`src/rtl/i2d_core_defines.sv`:
```
// Shared definitions for the i2d core: access sizes, MAU states
// and the alignment rule used by the memory access unit.
package i2d_core_defines;

   localparam logic [1:0] SIZE_BYTE = 2'd0;
   localparam logic [1:0] SIZE_HALF = 2'd1;
   localparam logic [1:0] SIZE_WORD = 2'd2;

   typedef enum logic {
      IDLE,
      BUSY
   } mau_state_t;

   // Size 3 has no encoding and is reported like a misalignment
   function automatic logic misaligned(
      input logic [1:0] size,
      input logic [1:0] lane
   );
      logic bad;
      bad = 1'b0;
      case (size)
         SIZE_BYTE: bad = 1'b0;
         SIZE_HALF: bad = lane[0];
         SIZE_WORD: bad = |lane;
         default:   bad = 1'b1;
      endcase
      return bad;
   endfunction

endpackage

```
`src/rtl/mau_lane.sv`:
```
// Byte-lane steering for the MAU: store enables/replication and
// load lane extraction with zero/sign extension.
module mau_lane
   import i2d_core_defines::*;
(
   input  logic [1:0]  st_size,
   input  logic [1:0]  st_lane,
   input  logic [31:0] st_data,
   output logic [3:0]  be,
   output logic [31:0] wdata,
   input  logic [1:0]  ld_size,
   input  logic [1:0]  ld_lane,
   input  logic        ld_signed,
   input  logic [31:0] rdata,
   output logic [31:0] ldata
);

   logic [7:0]  ld_b;
   logic [15:0] ld_h;

   always_comb begin
      be    = 4'b0000;
      wdata = st_data;
      case (st_size)
         SIZE_BYTE: begin
            be    = 4'b0001 << st_lane;
            wdata = {4{st_data[7:0]}};
         end
         SIZE_HALF: begin
            be    = st_lane[1] ? 4'b1100 : 4'b0011;
            wdata = {2{st_data[15:0]}};
         end
         SIZE_WORD: be = 4'b1111;
         default:   be = 4'b0000;
      endcase
   end

   always_comb begin
      ld_b  = rdata[{ld_lane, 3'b000} +: 8];
      ld_h  = ld_lane[1] ? rdata[31:16] : rdata[15:0];
      ldata = rdata;
      case (ld_size)
         SIZE_BYTE: ldata = {{24{ld_signed & ld_b[7]}}, ld_b};
         SIZE_HALF: ldata = {{16{ld_signed & ld_h[15]}}, ld_h};
         default:   ldata = rdata;
      endcase
   end

endmodule

```
`src/rtl/core_mau.sv`:
```
// i2d memory access unit: single-outstanding req/ack data bus
// transaction with execute-stage halt, timeout and fault report.
module core_mau
   import i2d_core_defines::*;
#(
   parameter int TIMEOUT = 255
) (
   input  logic        clk,
   input  logic        rst,
   input  logic        mem_ld,
   input  logic        mem_st,
   input  logic [1:0]  mem_size,
   input  logic        mem_signed,
   input  logic [31:0] mem_addr,
   input  logic [31:0] mem_wdata,
   output logic        dbus_req,
   output logic        dbus_we,
   output logic [31:0] dbus_addr,
   output logic [3:0]  dbus_be,
   output logic [31:0] dbus_wdata,
   input  logic        dbus_ack,
   input  logic [31:0] dbus_rdata,
   output logic [31:0] mau_data,
   output logic        ex_halt,
   output logic        mau_fault
);

   // Last BUSY cycle allowed before the request is abandoned
   localparam logic [7:0] CNT_LAST = 8'(TIMEOUT - 1);

   mau_state_t  state, state_nxt;
   logic [7:0]  cnt;
   logic [1:0]  size_q;
   logic [1:0]  lane_q;
   logic        signed_q;
   logic [3:0]  be_nxt;
   logic [31:0] wdata_nxt;
   logic [31:0] ldata;
   logic        req;
   logic        bad;
   logic        go;
   logic        done;
   logic        timeout;

   assign req      = mem_ld | mem_st;
   assign bad      = misaligned(mem_size, mem_addr[1:0]);
   assign dbus_req = (state == BUSY);

   mau_lane u_lane (
      .st_size   (mem_size),
      .st_lane   (mem_addr[1:0]),
      .st_data   (mem_wdata),
      .be        (be_nxt),
      .wdata     (wdata_nxt),
      .ld_size   (size_q),
      .ld_lane   (lane_q),
      .ld_signed (signed_q),
      .rdata     (dbus_rdata),
      .ldata     (ldata)
   );

   always_comb begin
      state_nxt = state;
      go        = 1'b0;
      done      = 1'b0;
      timeout   = 1'b0;
      ex_halt   = 1'b0;
      case (state)
         IDLE: begin
            if (req && !bad) begin
               go        = 1'b1;
               ex_halt   = 1'b1;
               state_nxt = BUSY;
            end
         end
         BUSY: begin
            if (dbus_ack) begin
               done      = 1'b1;
               state_nxt = IDLE;
            end else if (cnt == CNT_LAST) begin
               timeout   = 1'b1;
               state_nxt = IDLE;
            end else begin
               ex_halt   = 1'b1;
            end
         end
         default: state_nxt = IDLE;
      endcase
   end

   always_ff @(posedge clk) begin
      if (rst) begin
         state      <= IDLE;
         cnt        <= 8'd0;
         dbus_we    <= 1'b0;
         dbus_addr  <= 32'd0;
         dbus_be    <= 4'd0;
         dbus_wdata <= 32'd0;
         size_q     <= SIZE_BYTE;
         lane_q     <= 2'd0;
         signed_q   <= 1'b0;
         mau_data   <= 32'd0;
         mau_fault  <= 1'b0;
      end else begin
         state     <= state_nxt;
         mau_fault <= (state == IDLE && req && bad) || timeout;
         if (go) begin
            cnt        <= 8'd0;
            dbus_we    <= mem_st & ~mem_ld;
            dbus_addr  <= {mem_addr[31:2], 2'b00};
            dbus_be    <= be_nxt;
            dbus_wdata <= wdata_nxt;
            size_q     <= mem_size;
            lane_q     <= mem_addr[1:0];
            signed_q   <= mem_signed;
         end else if (state == BUSY && !dbus_ack) begin
            cnt <= cnt + 8'd1;
         end
         if (done && !dbus_we) mau_data <= ldata;
      end
   end

endmodule

```
`config.mk`:
```
export PLATFORM = asap7
export DESIGN_NAME = core_mau
export DESIGN_NICKNAME = d
export VERILOG_FILES = /design/src/rtl/i2d_core_defines.sv /design/src/rtl/mau_lane.sv /design/src/rtl/core_mau.sv
export SDC_FILE = /design/constraint.sdc
export NUM_CORES = 1
export LEC_CHECK = 0
export ABC_AREA = 1
export ABC_CLOCK_PERIOD_IN_PS = 250
export BUFFER_PORTS_ARGS = -buffer_cell BUFx2_ASAP7_75t_R
export CAP_MARGIN = 25
export CORE_ASPECT_RATIO = 1.5
export CORE_MARGIN = 3
export CORE_UTILIZATION = 55
export CORNER = BC
export CTS_CLUSTER_SIZE = 28
export DETAILED_ROUTE_END_ITERATION = 12
export PLACE_DENSITY = 0.83
export SLEW_MARGIN = 20
export SYNTH_ARGS = -nofsm -noshare
export SYNTH_HDL_FRONTEND = slang
export SYNTH_HIERARCHICAL = 1
export SYNTH_MINIMUM_KEEP_SIZE = 0
export SYNTH_SLANG_ARGS = --single-unit
export TNS_END_PERCENT = 50
```
`constraint.sdc`:
```
# times in ps, capacitances in fF
create_clock -name clk -period 250 [get_ports clk]
set_clock_uncertainty 5 [all_clocks]
set_input_delay 37.5 -clock clk [delete_from_list [all_inputs] [get_ports clk]]
set_output_delay 37.5 -clock clk [all_outputs]
set_load 1 [all_outputs]
```
`asap7_excerpts/config.mk`:
```
# Excerpt of asap7/config.mk
# The design's config.mk overrides what is set with ?=.
export DONT_USE_CELLS          = *x1p*_ASAP7* *xp*_ASAP7*
export DONT_USE_CELLS          += SDF* ICG*
export MIN_ROUTING_LAYER       ?= M2
export MIN_CLK_ROUTING_LAYER   ?= M4
export MAX_ROUTING_LAYER       ?= M7
```
`asap7_excerpts/tech.lef`:
```
# Excerpt of asap7/lef/asap7_tech_1x_201209.lef
LAYER M1
  TYPE ROUTING ;
  DIRECTION VERTICAL ;
  PITCH 0.036 ;
  WIDTH 0.018 ;
END M1
LAYER M2
  TYPE ROUTING ;
  DIRECTION HORIZONTAL ;
  WIDTH 0.018 ;
  PITCH 0.045 0.036 ;
END M2
LAYER M3
  TYPE ROUTING ;
  DIRECTION VERTICAL ;
  PITCH 0.036 ;
  WIDTH 0.018 ;
END M3
LAYER M4
  TYPE ROUTING ;
  DIRECTION HORIZONTAL ;
  PITCH 0.048 ;
  WIDTH 0.024 ;
END M4
LAYER M5
  TYPE ROUTING ;
  DIRECTION VERTICAL ;
  PITCH 0.048 ;
  WIDTH 0.024 ;
END M5
LAYER M6
  TYPE ROUTING ;
  DIRECTION HORIZONTAL ;
  PITCH 0.064 ;
  WIDTH 0.032 ;
END M6
LAYER M7
  TYPE ROUTING ;
  DIRECTION VERTICAL ;
  PITCH 0.064 ;
  WIDTH 0.032 ;
  TYPE ROUTING ;
  DIRECTION VERTICAL ;
END M7
# Excerpt of asap7/lef/asap7sc7p5t_28_R_1x_220121a.lef
SITE asap7sc7p5t
  CLASS CORE ;
  SIZE 0.054 BY 0.270 ;
END asap7sc7p5t
```
`asap7_excerpts/setRC.tcl`:
```
# Excerpt of asap7/setRC.tcl
# Resistance in kohm and capacitance in fF, per um of wire. Final timing uses extracted values instead.
set_layer_rc -layer M2 -resistance 4.62311E-02 -capacitance 1.84542E-01
set_layer_rc -layer M3 -resistance 3.63251E-02 -capacitance 1.53955E-01
set_layer_rc -layer M4 -resistance 2.03083E-02 -capacitance 1.89434E-01
set_layer_rc -layer M5 -resistance 1.93005E-02 -capacitance 1.71593E-01
set_layer_rc -layer M6 -resistance 1.18619E-02 -capacitance 1.76146E-01
set_layer_rc -layer M7 -resistance 1.25311E-02 -capacitance 1.47030E-01
set_wire_rc -signal -resistance 3.23151E-02 -capacitance 1.73323E-01
set_wire_rc -clock -resistance 5.13971E-02 -capacitance 1.44549E-01
```
`asap7_excerpts/cells.lib`:
```
/* Parts of the Liberty data used for synthesis and timing (excerpt, values as in the source). It
   holds, for a selection of cell families, the type with the most instances after synthesis (run
   1). Some cells of the worst setup path after layout (run 1) are included. Delay tables are given
   for some arcs of that path, cut to the rows and columns near its slews and loads. Further tables
   are examples, with their first few index points only. Units and nominal conditions, the same in
   each file, are given once. Everything else is left out. */
/* asap7/lib/NLDM/asap7sc7p5t_AO_RVT_FF_nldm_211120.lib.gz */
library (asap7sc7p5t_AO_RVT_FF_nldm_211120) {
  delay_model : table_lookup;
  capacitive_load_unit (1,ff);
  leakage_power_unit : "1pW";
  time_unit : "1ps";
  voltage_unit : "1V";
  input_threshold_pct_fall : 50;
  input_threshold_pct_rise : 50;
  nom_temperature : 0;
  nom_voltage : 0.77;
  output_threshold_pct_fall : 50;
  output_threshold_pct_rise : 50;
  slew_lower_threshold_pct_fall : 10;
  slew_lower_threshold_pct_rise : 10;
  slew_upper_threshold_pct_fall : 90;
  slew_upper_threshold_pct_rise : 90;
  operating_conditions (PVT_0P77V_0C) {
    process : 1;
    temperature : 0;
    voltage : 0.77;
  }
  cell (AOI21x1_ASAP7_75t_R) {
    area : 0.11664;
    leakage_power () {
      value : 80.7926;
    }
    pin (Y) {
      direction : output;
      function : "(!A1 * !B) + (!A2 * !B)";
      max_capacitance : 23.04;
    }
    pin (A1) {
      direction : input;
      capacitance : 1.23979;
    }
    pin (A2) {
      direction : input;
      capacitance : 1.08977;
    }
    pin (B) {
      direction : input;
      capacitance : 1.24162;
    }
  }
}
/* asap7/lib/NLDM/asap7sc7p5t_INVBUF_RVT_FF_nldm_220122.lib.gz */
library (asap7sc7p5t_INVBUF_RVT_FF_nldm_211120) {
  lu_table_template (delay_template_7x7_x1) {
    variable_1 : input_net_transition;
    variable_2 : total_output_net_capacitance;
  }
  cell (BUFx2_ASAP7_75t_R) {
    area : 0.0729;
    pin (Y) {
      direction : output;
      function : "A";
      max_capacitance : 92.16;
      timing () {
        related_pin : "A";
        timing_sense : positive_unate;
        timing_type : combinational;
        cell_rise (delay_template_7x7_x1) {
          index_1 ("10, 20, 40");
          index_2 ("1.44, 2.88, 5.76");
          values ( \
            "14.375, 16.6819, 20.7855", \
            "17.1077, 19.4002, 23.4934", \
            "20.8177, 23.184, 27.2907" \
          );
        }
      }
    }
    pin (A) {
      direction : input;
      capacitance : 0.577042;
    }
  }
  cell (INVx1_ASAP7_75t_R) {
    area : 0.04374;
    leakage_power () {
      value : 32.6162;
    }
    pin (Y) {
      direction : output;
      function : "!A";
      max_capacitance : 46.08;
    }
    pin (A) {
      direction : input;
      capacitance : 0.683716;
    }
  }
}
/* asap7/lib/NLDM/asap7sc7p5t_OA_RVT_FF_nldm_211120.lib.gz */
library (asap7sc7p5t_OA_RVT_FF_nldm_211120) {
  cell (OAI21x1_ASAP7_75t_R) {
    area : 0.11664;
    leakage_power () {
      value : 91.5746;
    }
    pin (Y) {
      direction : output;
      function : "(!A1 * !A2) + (!B)";
      max_capacitance : 46.08;
    }
    pin (A1) {
      direction : input;
      capacitance : 1.23921;
    }
    pin (A2) {
      direction : input;
      capacitance : 1.07892;
    }
    pin (B) {
      direction : input;
      capacitance : 1.37889;
    }
  }
}
/* asap7/lib/NLDM/asap7sc7p5t_SIMPLE_RVT_FF_nldm_211120.lib.gz */
library (asap7sc7p5t_SIMPLE_RVT_FF_nldm_250407) {
  lu_table_template (delay_template_7x7) {
    variable_1 : input_net_transition;
    variable_2 : total_output_net_capacitance;
  }
  cell (AND2x2_ASAP7_75t_R) {
    area : 0.08748;
    pin (Y) {
      direction : output;
      function : "(A * B)";
      max_capacitance : 92.16;
      timing () {
        related_pin : "B";
        timing_sense : positive_unate;
        timing_type : combinational;
        cell_fall (delay_template_7x7) {
          index_1 ("20, 40, 80");
          index_2 ("1.44, 2.88, 5.76, 11.52");
          values ( \
            "18.7696, 20.9977, 24.8384, 31.8057", \
            "23.5796, 25.9486, 29.8863, 36.932", \
            "30.38, 32.9329, 37.0757, 44.2087" \
          );
        }
      }
    }
    pin (A) {
      direction : input;
      capacitance : 0.565527;
    }
    pin (B) {
      direction : input;
      capacitance : 0.577011;
    }
  }
  cell (NAND2x1_ASAP7_75t_R) {
    area : 0.08748;
    cell_leakage_power : 73.0228;
    leakage_power () {
      value : 73.0228;
    }
    pin (Y) {
      direction : output;
      function : "(!A) + (!B)";
      max_capacitance : 46.08;
      timing () {
        related_pin : "B";
        timing_sense : negative_unate;
        timing_type : combinational;
        cell_fall (delay_template_7x7) {
          index_1 ("10, 20");
          index_2 ("0.72, 1.44, 2.88, 5.76");
          values ( \
            "6.2146, 8.04685, 11.0664, 16.9149", \
            "7.52647, 9.95867, 13.8238, 19.9753" \
          );
        }
      }
    }
    pin (A) {
      direction : input;
      capacitance : 1.07898;
    }
    pin (B) {
      direction : input;
      capacitance : 1.08055;
    }
  }
}
/* asap7/lib/NLDM/asap7sc7p5t_SEQ_RVT_FF_nldm_220123.lib */
library (asap7sc7p5t_SEQ_RVT_FF_nldm_220123) {
  lu_table_template (delay_template_7x7) {
    variable_1 : input_net_transition;
    variable_2 : total_output_net_capacitance;
  }
  power_lut_template (passive_power_template_7x1) {
    variable_1 : input_transition_time;
  }
  cell (DFFHQNx1_ASAP7_75t_R) {
    area : 0.2916;
    leakage_power () {
      value : 150.698;
    }
    pin (QN) {
      direction : output;
      function : "IQN";
      max_capacitance : 46.08;
      timing () {
        related_pin : "CLK";
        timing_sense : non_unate;
        timing_type : rising_edge;
        cell_rise (delay_template_7x7) {
          index_1 ("10, 20");
          index_2 ("1.44, 2.88, 5.76");
          values ( \
            "38.6193, 44.0722, 53.2093", \
            "41.225, 46.6707, 55.7888" \
          );
        }
      }
    }
    pin (CLK) {
      direction : input;
      capacitance : 0.52201;
      internal_power () {
        when : "(!D * !QN)";
        fall_power (passive_power_template_7x1) {
          index_1 ("5, 10, 20");
          values ( \
            "0.729938, 0.724046, 0.718802" \
          );
        }
      }
    }
    pin (D) {
      direction : input;
      capacitance : 0.62135;
    }
    ff (IQN,IQNN) {
      clocked_on : "CLK";
      next_state : "!D";
    }
  }
}
```
-- Use of the excerpt's cells after synthesis (run 1)
- cells by type (cell ; number ; total area (sq um)):
    INVx1 ; 128 ; 5.599
    OAI21x1 ; 122 ; 14.230
    DFFHQNx1 ; 114 ; 33.242
    NAND2x1 ; 111 ; 9.710
    AOI21x1 ; 108 ; 12.597
    BUFx2 ; 45 ; 3.280
    AND2x2 ; 27 ; 2.362
    other types (23) ; 150 ; 19.464
    all cells ; 805 ; 100.485

-- Slew, load and delay along the final worst setup path (run 1)
Loads are pin plus wire capacitance. Wire resistance can move a delay away from a plain table lookup.
- kind: register to output
- clock arrival at the launching flip-flop: 59.7 ps
- arc by arc (cell ; timing arc ; edges ; input wire delay (ps) ; input transition (ps) ; output load (fF) ; arc delay (ps) ; output arrival (ps)):
    DFFHQNx1 ; CLK to QN ; rise to rise ; 0.0 ; 10.8 ; 3.57 ; 46.3 ; 106.0
    NOR2x1 ; A to Y ; rise to fall ; 0.2 ; 30.4 ; 3.19 ; 20.1 ; 126.4
    AND2x2 ; B to Y ; fall to fall ; 0.3 ; 24.6 ; 3.67 ; 23.1 ; 149.8
    NAND2x1 ; A to Y ; fall to rise ; 0.3 ; 13.2 ; 1.15 ; 11.6 ; 161.6
    NAND2x1 ; B to Y ; rise to fall ; 0.1 ; 13.1 ; 2.48 ; 10.9 ; 172.6
    NAND2x1 ; B to Y ; fall to rise ; 0.3 ; 19.8 ; 0.91 ; 10.7 ; 183.6
    BUFx2 ; A to Y ; rise to rise ; 0.1 ; 13.0 ; 1.29 ; 14.9 ; 198.6
- arrival time: 198.8 ps
- required time: 207.5 ps
- setup slack: 8.7 ps

==> metrics, run 1 <==
status=finished, final reports clean; PortBufs=between 200 and 250; number of H-tree levels=4; Top FF cell, synth=DFFHQNx1; fmax=between 4000 and 5000 MHz; Via Count=roughly 7600; Layout area overhead=28.8%; first-pass GRT wire length=~4000 um; highest-delay cell along the critical path=DFFHQNx1; TritonCTS buffer count=17; FF+latch count, synth=roughly 110; nets=1171; crit path kind=flop to primary output; Reg2Reg Setup Slack=between 30 and 40 ps; DRT M2 WL=approximately 800 um; Mapped Cells=~810; sequential area share after synthesis=0.331; clock sinks=~110; Row Count=60; Data required, critical path=roughly 210 ps; Die Wd=17.0 um; Setup WS post-layout=between 8 and 9 ps; Mapped Avg Cell Area=0.125 um^2; crit-path most repeated cell=NAND2x1; post-DR wirelength/cell=2.22 um; setup violators final=0; Worst Path Max Fanout=3; final worst path period share=0.965; vias in the first global route=between 7000 and 8000; max layer used=M5; largest net degree at the start of global routing=74; CTS tree=built; worst-path cell chain=NOR2x1, AND2x2, NAND2x1, NAND2x1, NAND2x1, BUFx2; total negative setup slack=0 ps; Max clock buf depth=2; HP Class=input port to flop; Via density=approximately 6.3; core area=approximately 180 um^2; post-DP HPWL=~2100 um; Worst Tran Pin Value=189 ps; Slew Viols, Final=0; clock root buffer master=BUFx4; GPL Wtd Cong=between 0.5 and 0.6; Top Ports=208; post-synth cell types=30; Max-cap violations=0; DR iter-0 viols=between 200 and 250; Clock Pin Slew Worst Setup and Hold Paths=11 ps; final worst path period need=241 ps; post-placement worst setup slack=around 18 ps; maximum vdd drop=about 0.012 V; Critical Path Sink Type=primary output; synth warn=33; WL M4=slightly below 400 um; CP startpoint kind=flop; DR pass1 iterations=4; diodes inserted=0; final hold vios=0; Power Density=18300 mW/mm^2; GR Overflow Total=0; Async SR Flop Fraction=0; static leakage=roughly 79 nW; layout cell share with drive strength beyond 1=0.378; DR WL M3=roughly 1300 um; Die H=around 23 um; RSZ-0062 raised after global routing=false; Crit path arrival time=slightly below 200 ps; # DRC=0; CP peak stage delay=about 46 ps; Die Area=384 um^2; synthesized area=approximately 100 um^2; Overall Global Routing Usage=0.0830; Routed WL=2670 um; max_slew headroom=0.410; Final Hold Slack=2.51 ps; clock latency on the worst-skew pair=just over 60 ps; Final ANT Viol Nets=0; Initial Utilization=0.566
-- cells in the final DEF, fill, tap and decap left out --
cell          instances
AND2x2               27
AND2x4                2
AND3x1                8
AO21x1               38
AO221x1               8
AO31x2                1
AOI211x1              1
AOI21x1             108
AOI22x1               7
BUFx10               16
BUFx12                4
BUFx2               285
BUFx24                6
BUFx3                11
BUFx4                 1
BUFx6f                9
CKINVDCx6p67          1
DFFHQNx1            114
INVx1               126
INVx2                 4
INVx5                 3
INVx6                 2
NAND2x1             111
NAND2x2               8
NAND3x1               7
NAND3x2              14
NOR2x1               17
NOR2x2                7
NOR3x1                3
OA21x2                4
OAI21x1             122
OR2x2                 1
TIELOx1               2
XNOR2x2               1
XOR2x2                1
-- report_power, final --
| part | total, W | switching [W] | internal (W) |
|---|---|---|---|
| Sequential | 0.000765 | 0.0000171 | 0.000747 |
| Combinational | 0.000492 | 0.000289 | 0.000202 |
| Clock | 0.00111 | 0.000343 | 0.000770 |
| Total | 0.00237 | 0.000650 | 0.00172 |
-- registers in the layout, summed over array words and instances, names as in the netlist --
signal      cells
cnt             8
signed_q        1
lane_q          2
dbus_be         4
dbus_addr      30
mau_data       32
dbus_we         1
dbus_wdata     32
dbus_req        1
size_q          2
mau_fault       1
-- cells by family (layout without fill, tap and decap cells) --
logic type                Yosys count  in the layout  share of synthesized area
buffers and inverters             194            468                      0.112
AOI/OAI and AO/OA                 289            289                      0.330
and+or+nand+nor                   205            205                      0.224
xor gates and xnor gates            2              2                    0.00319
other                               1              2                   0.000435
DFF                               114            114                      0.331
-- final timing paths --
path	from	end	cells past startpoint
worst max-delay path	cnt[2]$_SDFFE_PP0P_	ex_halt	6
worst min-delay path	dbus_rdata[13]	mau_data[13]$_SDFFE_PP0P_	5
worst max register to register	lane_q[1]$_SDFFE_PP0P_	mau_data[22]$_SDFFE_PP0P_	9
worst min register to register	mau_data[21]$_SDFFE_PP0P_	mau_data[21]$_SDFFE_PP0P_	1
-- area by class of cell --
cell class	instances	area, um^2
timing repair buffer	306	23.5
multi-input combinational	496	56.0
clock buffer	26	6.49
fill	927	48.2
inverter	130	5.74
clock inverter	6	0.889
sequential	114	33.2
tie	2	0.0875
tap	120	3.50
-- layer usage --
layer / up-vias / GRT usage
M1: 3086 / -
M2: 3998 / 0.143
M3: 417 / 0.169
M4: 106 / 0.0615
M5: 0 / 0.0326
M6: 0 / 0
M7: - / 0
-- synthesized netlist by cell type, types with 3 or more instances --
| cell type | number | area, um^2 |
|---|---|---|
| INVx1 | 128 | 5.60 |
| OAI21x1 | 122 | 14.2 |
| DFFHQNx1 | 114 | 33.2 |
| NAND2x1 | 111 | 9.71 |
| AOI21x1 | 108 | 12.6 |
| BUFx2 | 45 | 3.28 |
| AO21x1 | 38 | 3.32 |
| AND2x2 | 27 | 2.36 |
| NOR2x1 | 17 | 1.49 |
| NAND3x2 | 14 | 4.08 |
| BUFx3 | 12 | 1.05 |
| AND3x1 | 8 | 0.700 |
| AO221x1 | 8 | 1.17 |
| NAND2x2 | 8 | 1.17 |
| AOI22x1 | 7 | 1.02 |
| NAND3x1 | 7 | 1.12 |
| NOR2x2 | 7 | 1.02 |
| OA21x2 | 4 | 0.408 |
| BUFx6f | 3 | 0.437 |
| NOR3x1 | 3 | 0.481 |
-- metrics by stage --
| stage | std cells | utilization | instance area, um^2 | total power [W] |
|---|---|---|---|---|
| 4_1_cts | 1198 | 0.728 | 129 | 0.00238 |
| 5_1_grt | 1200 | 0.729 | 129 | 0.00242 |
| 3_3_place_gp | 1087 | 0.654 | 116 | 0.00125 |
| 3_5_place_dp | 1087 | 0.654 | 116 | 0.00125 |
| 2_1_floorplan | 806 | - | 101 | 0.00113 |
| 6_report | 1200 | 0.729 | 129 | 0.00237 |
-- repair_timing --
item	4_1_cts	5_1_grt
endpoints found under the setup margin	1	1
endpoints found under the hold margin	47	2
hold buffers	78	2
setup buffers	1	0
resized for setup	0	1
-- worst max-delay path: cells and delay by family (launching register included) --
kind                   cells  cell delay, ps
DFF                        1              46
and+or+nand+nor            5              76
buffers and inverters      1              15
(Power assumes the default switching activity.)
==> run 2, diff against run 1 <==
--- a/config.mk
+++ b/config.mk
@@ -15,6 +15,7 @@
 export CORNER = BC
 export CTS_CLUSTER_SIZE = 28
 export DETAILED_ROUTE_END_ITERATION = 12
+export GPL_TIMING_DRIVEN = 0
 export PLACE_DENSITY = 0.83
 export SLEW_MARGIN = 20
 export SYNTH_ARGS = -nofsm -noshare
==> metrics, run 2 (same netlist as run 1, synthesis figures left out) <==
status=finished, final reports clean (unchanged); DR iter-0 viols=203 (was 239); Via Count=7858 (was 7607); Routed WL=2770 um (was 2670 um); CP bufs+invs=1 (unchanged); family with the most delay on the worst path=simple AND/OR/NAND/NOR gates (unchanged); setup violators final=0 (unchanged); crit-path most repeated cell=NAND2x1 (unchanged); Row Count=60 (unchanged); Top Ports=208 (unchanged); Die Wd=17.0 um (unchanged); static leakage=79.4 nW (was 79.1 nW); commonest non-fill, non-tap cell in the layout=BUFx2 (unchanged); post-DP HPWL=2240 um (was 2090 um); CP startpoint kind=flop (unchanged); nets=1212 (was 1171); Worst Path Max Fanout=4 (was 3); max layer used=M5 (unchanged); Die H=22.6 um (unchanged); DR WL M3=1380 um (was 1320 um); fmax=4190 MHz (was 4140 MHz); RSZ-0062 raised after global routing=false (unchanged); Setup WS post-layout=11.6 ps (was 8.74 ps); Top Registers=dbus_wdata x32, mau_data x32, dbus_addr x30 (unchanged); DRT M2 WL=826 um (was 799 um); core area=178 um^2 (unchanged); CP peak stage delay=48 ps (was 46 ps); final hold vios=0 (unchanged); Data required, critical path=208 ps (about the same); Clock Pin Slew Worst Setup and Hold Paths=11 ps (about the same); post-placement worst setup slack=20.2 ps (was 17.8 ps); crit path kind=flop to primary output (unchanged); Crit path arrival time=196 ps (was 199 ps); max_slew headroom=0.751 (was 0.410); Die Area=384 um^2 (unchanged); CTS tree=built (unchanged); Final ANT Viol Nets=0 (unchanged); Critical Path Sink Type=primary output (unchanged); post-DR wirelength/cell=2.23 um (was 2.22 um); WL M4=400 um (was 392 um); clock root buffer master=BUFx4 (unchanged); GR Overflow Total=0 (unchanged); PortBufs=204 (was 205); Final Hold Slack=3.14 ps (was 2.51 ps); first-pass GRT wire length=4150 um (was 4010 um); WP depth=6 (unchanged); Overall Global Routing Usage=0.0863 (was 0.0830); highest-delay cell along the critical path=DFFHQNx1 (unchanged); clock sinks=114 (unchanged); Hold Path Depth=4 (was 5); DR pass1 iterations=4 (unchanged); total negative setup slack=0 ps (unchanged); clock latency on the worst-skew pair=61 ps (about the same); commonest cells after routing, fill and taps aside=326 x BUFx2, 127 x INVx1, 122 x OAI21x1, 114 x DFFHQNx1, 111 x NAND2x1 (was 285 x BUFx2, 126 x INVx1, 122 x OAI21x1, 114 x DFFHQNx1, 111 x NAND2x1); TritonCTS buffer count=17 (unchanged); Worst Tran Pin Value=79.6 ps (was 189 ps); Slew Viols, Final=0 (unchanged); number of H-tree levels=4 (unchanged); # DRC=0 (unchanged); HP Class=input port to flop (unchanged); GPL Wtd Cong=0.571 (was 0.583); Max clock buf depth=2 (unchanged); vias in the first global route=7685 (was 7367); maximum vdd drop=0.00949 V (was 0.0119 V); largest net degree at the start of global routing=17 (was 74); layout cell share with drive strength beyond 1=0.400 (was 0.378); diodes inserted=0 (unchanged); Max-cap violations=0 (unchanged); Power Density=16900 mW/mm^2 (was 18300 mW/mm^2); final worst path period share=0.954 (was 0.965); Layout area overhead=30.3% (was 28.8%); Initial Utilization=0.566 (unchanged); worst-path cell chain=NOR2x1, AND2x2, NAND2x1, NAND2x1, NAND2x1, BUFx2 (unchanged); worst reg2reg path depth=9 (unchanged); Via density=6.33 (was 6.34); Reg2Reg Setup Slack=23 ps (was 36 ps); final worst path period need=238 ps (was 241 ps)
## run 2: cell count changes in the layout (fill, tap and decap cells not counted), sizes merged
cell | previous run | this run
BUF | 332 | 369
INV | 135 | 139
## run 2: report_power, final
group / switching (W) / internal (W)
clock: 0.000347 / 0.000598
combinational: 0.000296 / 0.000208
sequential: 0.0000172 / 0.000747
## run 2: worst min-delay path: stages
cell     delay, ps
BUFx2           11
AO21x1          15
NAND2x1          9
AOI21x1          7
## run 2: repair_timing
action,4_1_cts,5_1_grt
cloned,0,0
pin swaps,1,0
setup buffers,2,1
hold buffers,76,0
endpoints found under the setup margin,1,1
resized for setup,1,0
hold endpoints to repair,45,0
## run 2: metal layers
layer / vias up / track usage
M7: - / 0
M6: 0 / 0
M5: 0 / 0.0346
M4: 120 / 0.0590
M3: 444 / 0.181
M2: 4126 / 0.147
M1: 3168 / -
## run 2: metrics by stage
| stage | instance area (um^2) | instances | total power [W] | utilization |
|---|---|---|---|---|
| finish | 131 | 1241 | 0.00221 | 0.737 |
| CTS | 131 | 1240 | 0.00222 | 0.737 |
| global placement | 119 | 1130 | 0.00126 | 0.670 |
| global route | 131 | 1241 | 0.00227 | 0.737 |
| floorplan | 101 | 806 | 0.00113 | - |
| detailed placement | 119 | 1130 | 0.00126 | 0.670 |
## run 2: layout make-up
cell class	instances	area (um^2)
multi-input cells	496	56.0
fillers	965	46.7
flip-flops and latches	114	33.2
repair buffers	283	20.7
inverters	130	5.73
plain buffers	64	5.50
clock buffers	22	4.99
well taps	120	3.50
clock inverters	10	1.20
tie cells	2	0.0875
## run 2: path summary, 6_finish.rpt
check,start,end
setup / recovery,cnt[4]$_SDFFE_PP0P_,ex_halt
hold / removal,mem_wdata[12],dbus_wdata[12]$_SDFFE_PP0P_
setup reg to reg,size_q[1]$_SDFFE_PP0P_,mau_data[24]$_SDFFE_PP0P_
hold reg to reg,mau_data[3]$_SDFFE_PP0P_,mau_data[3]$_SDFFE_PP0P_
==> run 3, diff against run 2 <==
--- a/config.mk
+++ b/config.mk
@@ -5,13 +5,13 @@
 export SDC_FILE = /design/constraint.sdc
 export NUM_CORES = 1
 export LEC_CHECK = 0
-export ABC_AREA = 1
+export ABC_AREA = 0
 export ABC_CLOCK_PERIOD_IN_PS = 250
 export BUFFER_PORTS_ARGS = -buffer_cell BUFx2_ASAP7_75t_R
 export CAP_MARGIN = 25
 export CORE_ASPECT_RATIO = 1.5
 export CORE_MARGIN = 3
-export CORE_UTILIZATION = 55
+export CORE_UTILIZATION = 53
 export CORNER = BC
 export CTS_CLUSTER_SIZE = 28
 export DETAILED_ROUTE_END_ITERATION = 12
==> metrics, run 3 <==
sequential area share after synthesis=0.397 (was 0.331); Die Area=348 um^2 (was 384 um^2); Top Ports=208 (unchanged); Power Density=19700 mW/mm^2 (was 16900 mW/mm^2); final worst path period need=255 ps (was 238 ps); Crit path arrival time=212 ps (was 196 ps); Clock power frac=0.409 (was 0.427); Fill cells=857 (was 965); post-DR wirelength/cell=2.36 um (was 2.23 um); Max-cap violations=0 (unchanged); nets=1052 (was 1212); crit path kind=flop to primary output (unchanged); post-DP HPWL=2040 um (was 2240 um); Int Power=0.00160 W (was 0.00155 W); GR Overflow Total=0 (unchanged); clock sinks=114 (unchanged); Data required, critical path=208 ps (about the same); Yosys top cell by area=DFFHQNx1 (unchanged); failing checks=negative setup slack; synthesized area=83.7 um^2 (was 100 um^2); Via Count=6996 (was 7858); Top FF cell, synth=DFFHQNx1 (unchanged); DR pass1 iterations=4 (unchanged); Row Count=56 (was 60); Clock Pin Slew Worst Setup and Hold Paths=11 ps (about the same); commonest cells after routing, fill and taps aside=281 x BUFx2, 159 x OA21x2, 117 x INVx1, 113 x DFFHQNx1, 51 x AO21x1 (was 326 x BUFx2, 127 x INVx1, 122 x OAI21x1, 114 x DFFHQNx1, 111 x NAND2x1); DRT M2 WL=773 um (was 826 um); clock latency on the worst-skew pair=61 ps (about the same); GPL Wtd Cong=0.571 (about the same); Max clock buf depth=2 (unchanged); Setup WS post-layout=-4.87 ps (was 11.6 ps); status=finished, violations left (was finished, final reports clean); Initial Utilization=0.542 (was 0.566); Slew Viols, Final=0 (unchanged); RSZ-0062 raised after global routing=true (was false); Worst Tran Pin Value=60.0 ps (was 79.6 ps); CTS tree=built (unchanged); CP peak stage delay=41 ps (was 48 ps); sw frac=0.270 (was 0.298); highest-delay cell along the critical path=DFFHQNx1 (unchanged); static leakage=70.2 nW (was 79.4 nW); CP bufs+invs=1 (unchanged); multi-input logic area=40.2 um^2 (was 56.0 um^2); Combinational Power Share=0.230 (was 0.227); HP Class=input port to flop (unchanged); Mapped Avg Cell Area=0.123 um^2 (was 0.125 um^2); Final Hold Slack=2.78 ps (was 3.14 ps); Critical Path Sink Type=primary output (unchanged); Die H=21.4 um (was 22.6 um); XOR/XNOR Fraction of Synth Area=0.00383 (was 0.00319); Final ANT Viol Nets=0 (unchanged); fmax=3920 MHz (was 4190 MHz); CP startpoint kind=flop (unchanged); commonest non-fill, non-tap cell in the layout=BUFx2 (unchanged); Via density=6.52 (was 6.33); most common cell in the netlist=OA21x2 (was INVx1); number of H-tree levels=4 (unchanged); Overall Global Routing Usage=0.0856 (was 0.0863); Async SR Flop Fraction=0 (unchanged); Layout area overhead=32.3% (was 30.3%); design area=111 um^2 (was 131 um^2); area fraction in compound gates after synthesis=0.368 (was 0.330); Area contributors post-synth=DFFHQNx1 40%, OA21x2 19%, INVx1 6.1%, AO21x1 5.3%, OA211x2 4.6% (was DFFHQNx1 33%, OAI21x1 14%, AOI21x1 13%, NAND2x1 9.7%, INVx1 5.6%); largest net degree at the start of global routing=17 (unchanged); setup violators final=1 (was 0); top cell type's share of synthesized area=0.397 (was 0.331); core area=154 um^2 (was 178 um^2); PortBufs=205 (was 204); Worst Path Max Fanout=3 (was 4); adder-cell share of the synthesized area=0 (unchanged); first-pass GRT wire length=3700 um (was 4150 um); TritonCTS buffer count=17 (unchanged); largest family of logic cells by synthesized area=compound AO/OA/AOI/OAI gates (unchanged); final worst path period share=1.02 (was 0.954); Top Registers=dbus_wdata x32, mau_data x32, dbus_addr x30 (unchanged); Synth top cells by count=159 x OA21x2, 117 x INVx1, 114 x DFFHQNx1 (was 128 x INVx1, 122 x OAI21x1, 114 x DFFHQNx1); FF+latch count, synth=114 (unchanged); WL M4=378 um (was 400 um); layout cell share with drive strength beyond 1=0.619 (was 0.400); final hold vios=0 (unchanged); Routed WL=2530 um (was 2770 um); Switch Pwr=0.000590 W (was 0.000660 W); # DRC=0 (unchanged); post-layout util=0.718 (was 0.737); Cell Area, Placed=102 um^2 (was 119 um^2); synth warn=33 (unchanged); post-synth cell types=28 (was 30); vias in the first global route=6706 (was 7685); Sequential cell area=33.3 um^2 (was 33.2 um^2); Mapped Cells=682 (was 805); diodes inserted=0 (unchanged); worst-path cell chain=OR4x1, OR5x1, AND2x2, OR2x2, BUFx3 (was NOR2x1, AND2x2, NAND2x1, NAND2x1, NAND2x1, BUFx2); clock root buffer master=BUFx4 (unchanged); Simple-Gate Fraction of Synth Area=0.109 (was 0.224); family with the most delay on the worst path=simple AND/OR/NAND/NOR gates (unchanged); Die Wd=16.3 um (was 17.0 um); DR iter-0 viols=221 (was 203); max_slew headroom=0.812 (was 0.751); Seq pwr share=0.361 (was 0.346); maximum vdd drop=0.00710 V (was 0.00949 V); DR WL M3=1190 um (was 1380 um)
## run 3: cell count changes after synthesis, moves of 8 or more
cell     before  now
OA211x2       0   33
OAI21x1     122    4
NAND3x2      14    0
AND2x2       27   39
AO222x2       0   15
OA21x2        4  159
NAND2x1     111   39
AO21x1       38   51
AO221x1       8   18
NAND2x2       8    0
INVx1       128  117
AOI21x1     108    2
NOR2x1       17    2
## run 3: power by group through the flow
stage / clock network (W) / logic (W) / registers (W)
floorplan: 0 / 0.000344 / 0.000808
global placement: 0 / 0.000488 / 0.000809
detailed placement: 0 / 0.000490 / 0.000810
CTS: 0.000900 / 0.000505 / 0.000790
global route: 0.000922 / 0.000526 / 0.000792
finish: 0.000894 / 0.000503 / 0.000789
## run 3: logic make-up after synthesis
group,count (synthesis)
flip-flops,114
AO/OA/AOI/OAI,284
other,1
buffers and inverters,179
XOR/XNOR,2
AND/OR/NAND/NOR,102
## run 3: metrics by stage
step           setup slack (ps)  TNS (ps)  std cells  power, W
2_1_floorplan              49.6         0        683   0.00115
3_3_place_gp               36.3         0       1000   0.00130
3_5_place_dp               34.4         0       1000   0.00130
4_1_cts                   -11.7     -11.7       1069   0.00219
5_1_grt                   -11.9     -11.9       1073   0.00224
6_report                  -4.87     -4.87       1073   0.00219
## run 3: cell type report
class,count,area share
plain buffers,61,0.0456
clock buffers,21,0.0415
clock inverters,11,0.00974
inverters,118,0.0467
multi-input cells,388,0.363
flip-flops and latches,114,0.300
well taps,112,0.0295
tie cells,2,0.000790
repair buffers,246,0.163
## run 3: worst register-to-register path, stage by stage, from the launching register on
cell and delay [ps]:
DFFHQNx1 36, INVx1 14, INVx1 29, AO21x1 24, AND3x1 31, BUFx2 27
AO221x1 20, OA211x2 20
## run 3: worst paths after layout
check,startpoint,end,slack (ps),depth (start not counted)
hold reg to reg,dbus_addr[4]$_SDFFE_PP0P_,dbus_addr[4]$_SDFFE_PP0P_,41,2
hold / removal,rst,dbus_we$_SDFFE_PP0P_,3,4
setup / recovery,cnt[4]$_SDFFE_PP0P_,ex_halt,-5,5
setup reg to reg,lane_q[1]$_SDFFE_PP0P_,mau_data[28]$_SDFFE_PP0P_,37,7
## run 3: what timing repair did
| item | in CTS | in global routing |
|---|---|---|
| resized for setup | 2 | 0 |
| setup endpoints to repair | 1 | 1 |
| pin swaps | 3 | 3 |
| hold endpoints to repair | 33 | 0 |
| setup buffers | 4 | 4 |
| hold buffers | 33 | 0 |
## run 3: routing by layer
layer	track usage	vias up
M7	0	-
M6	0	0
M5	0.0425	2
M4	0.0613	141
M3	0.170	456
M2	0.146	3565
M1	-	2832
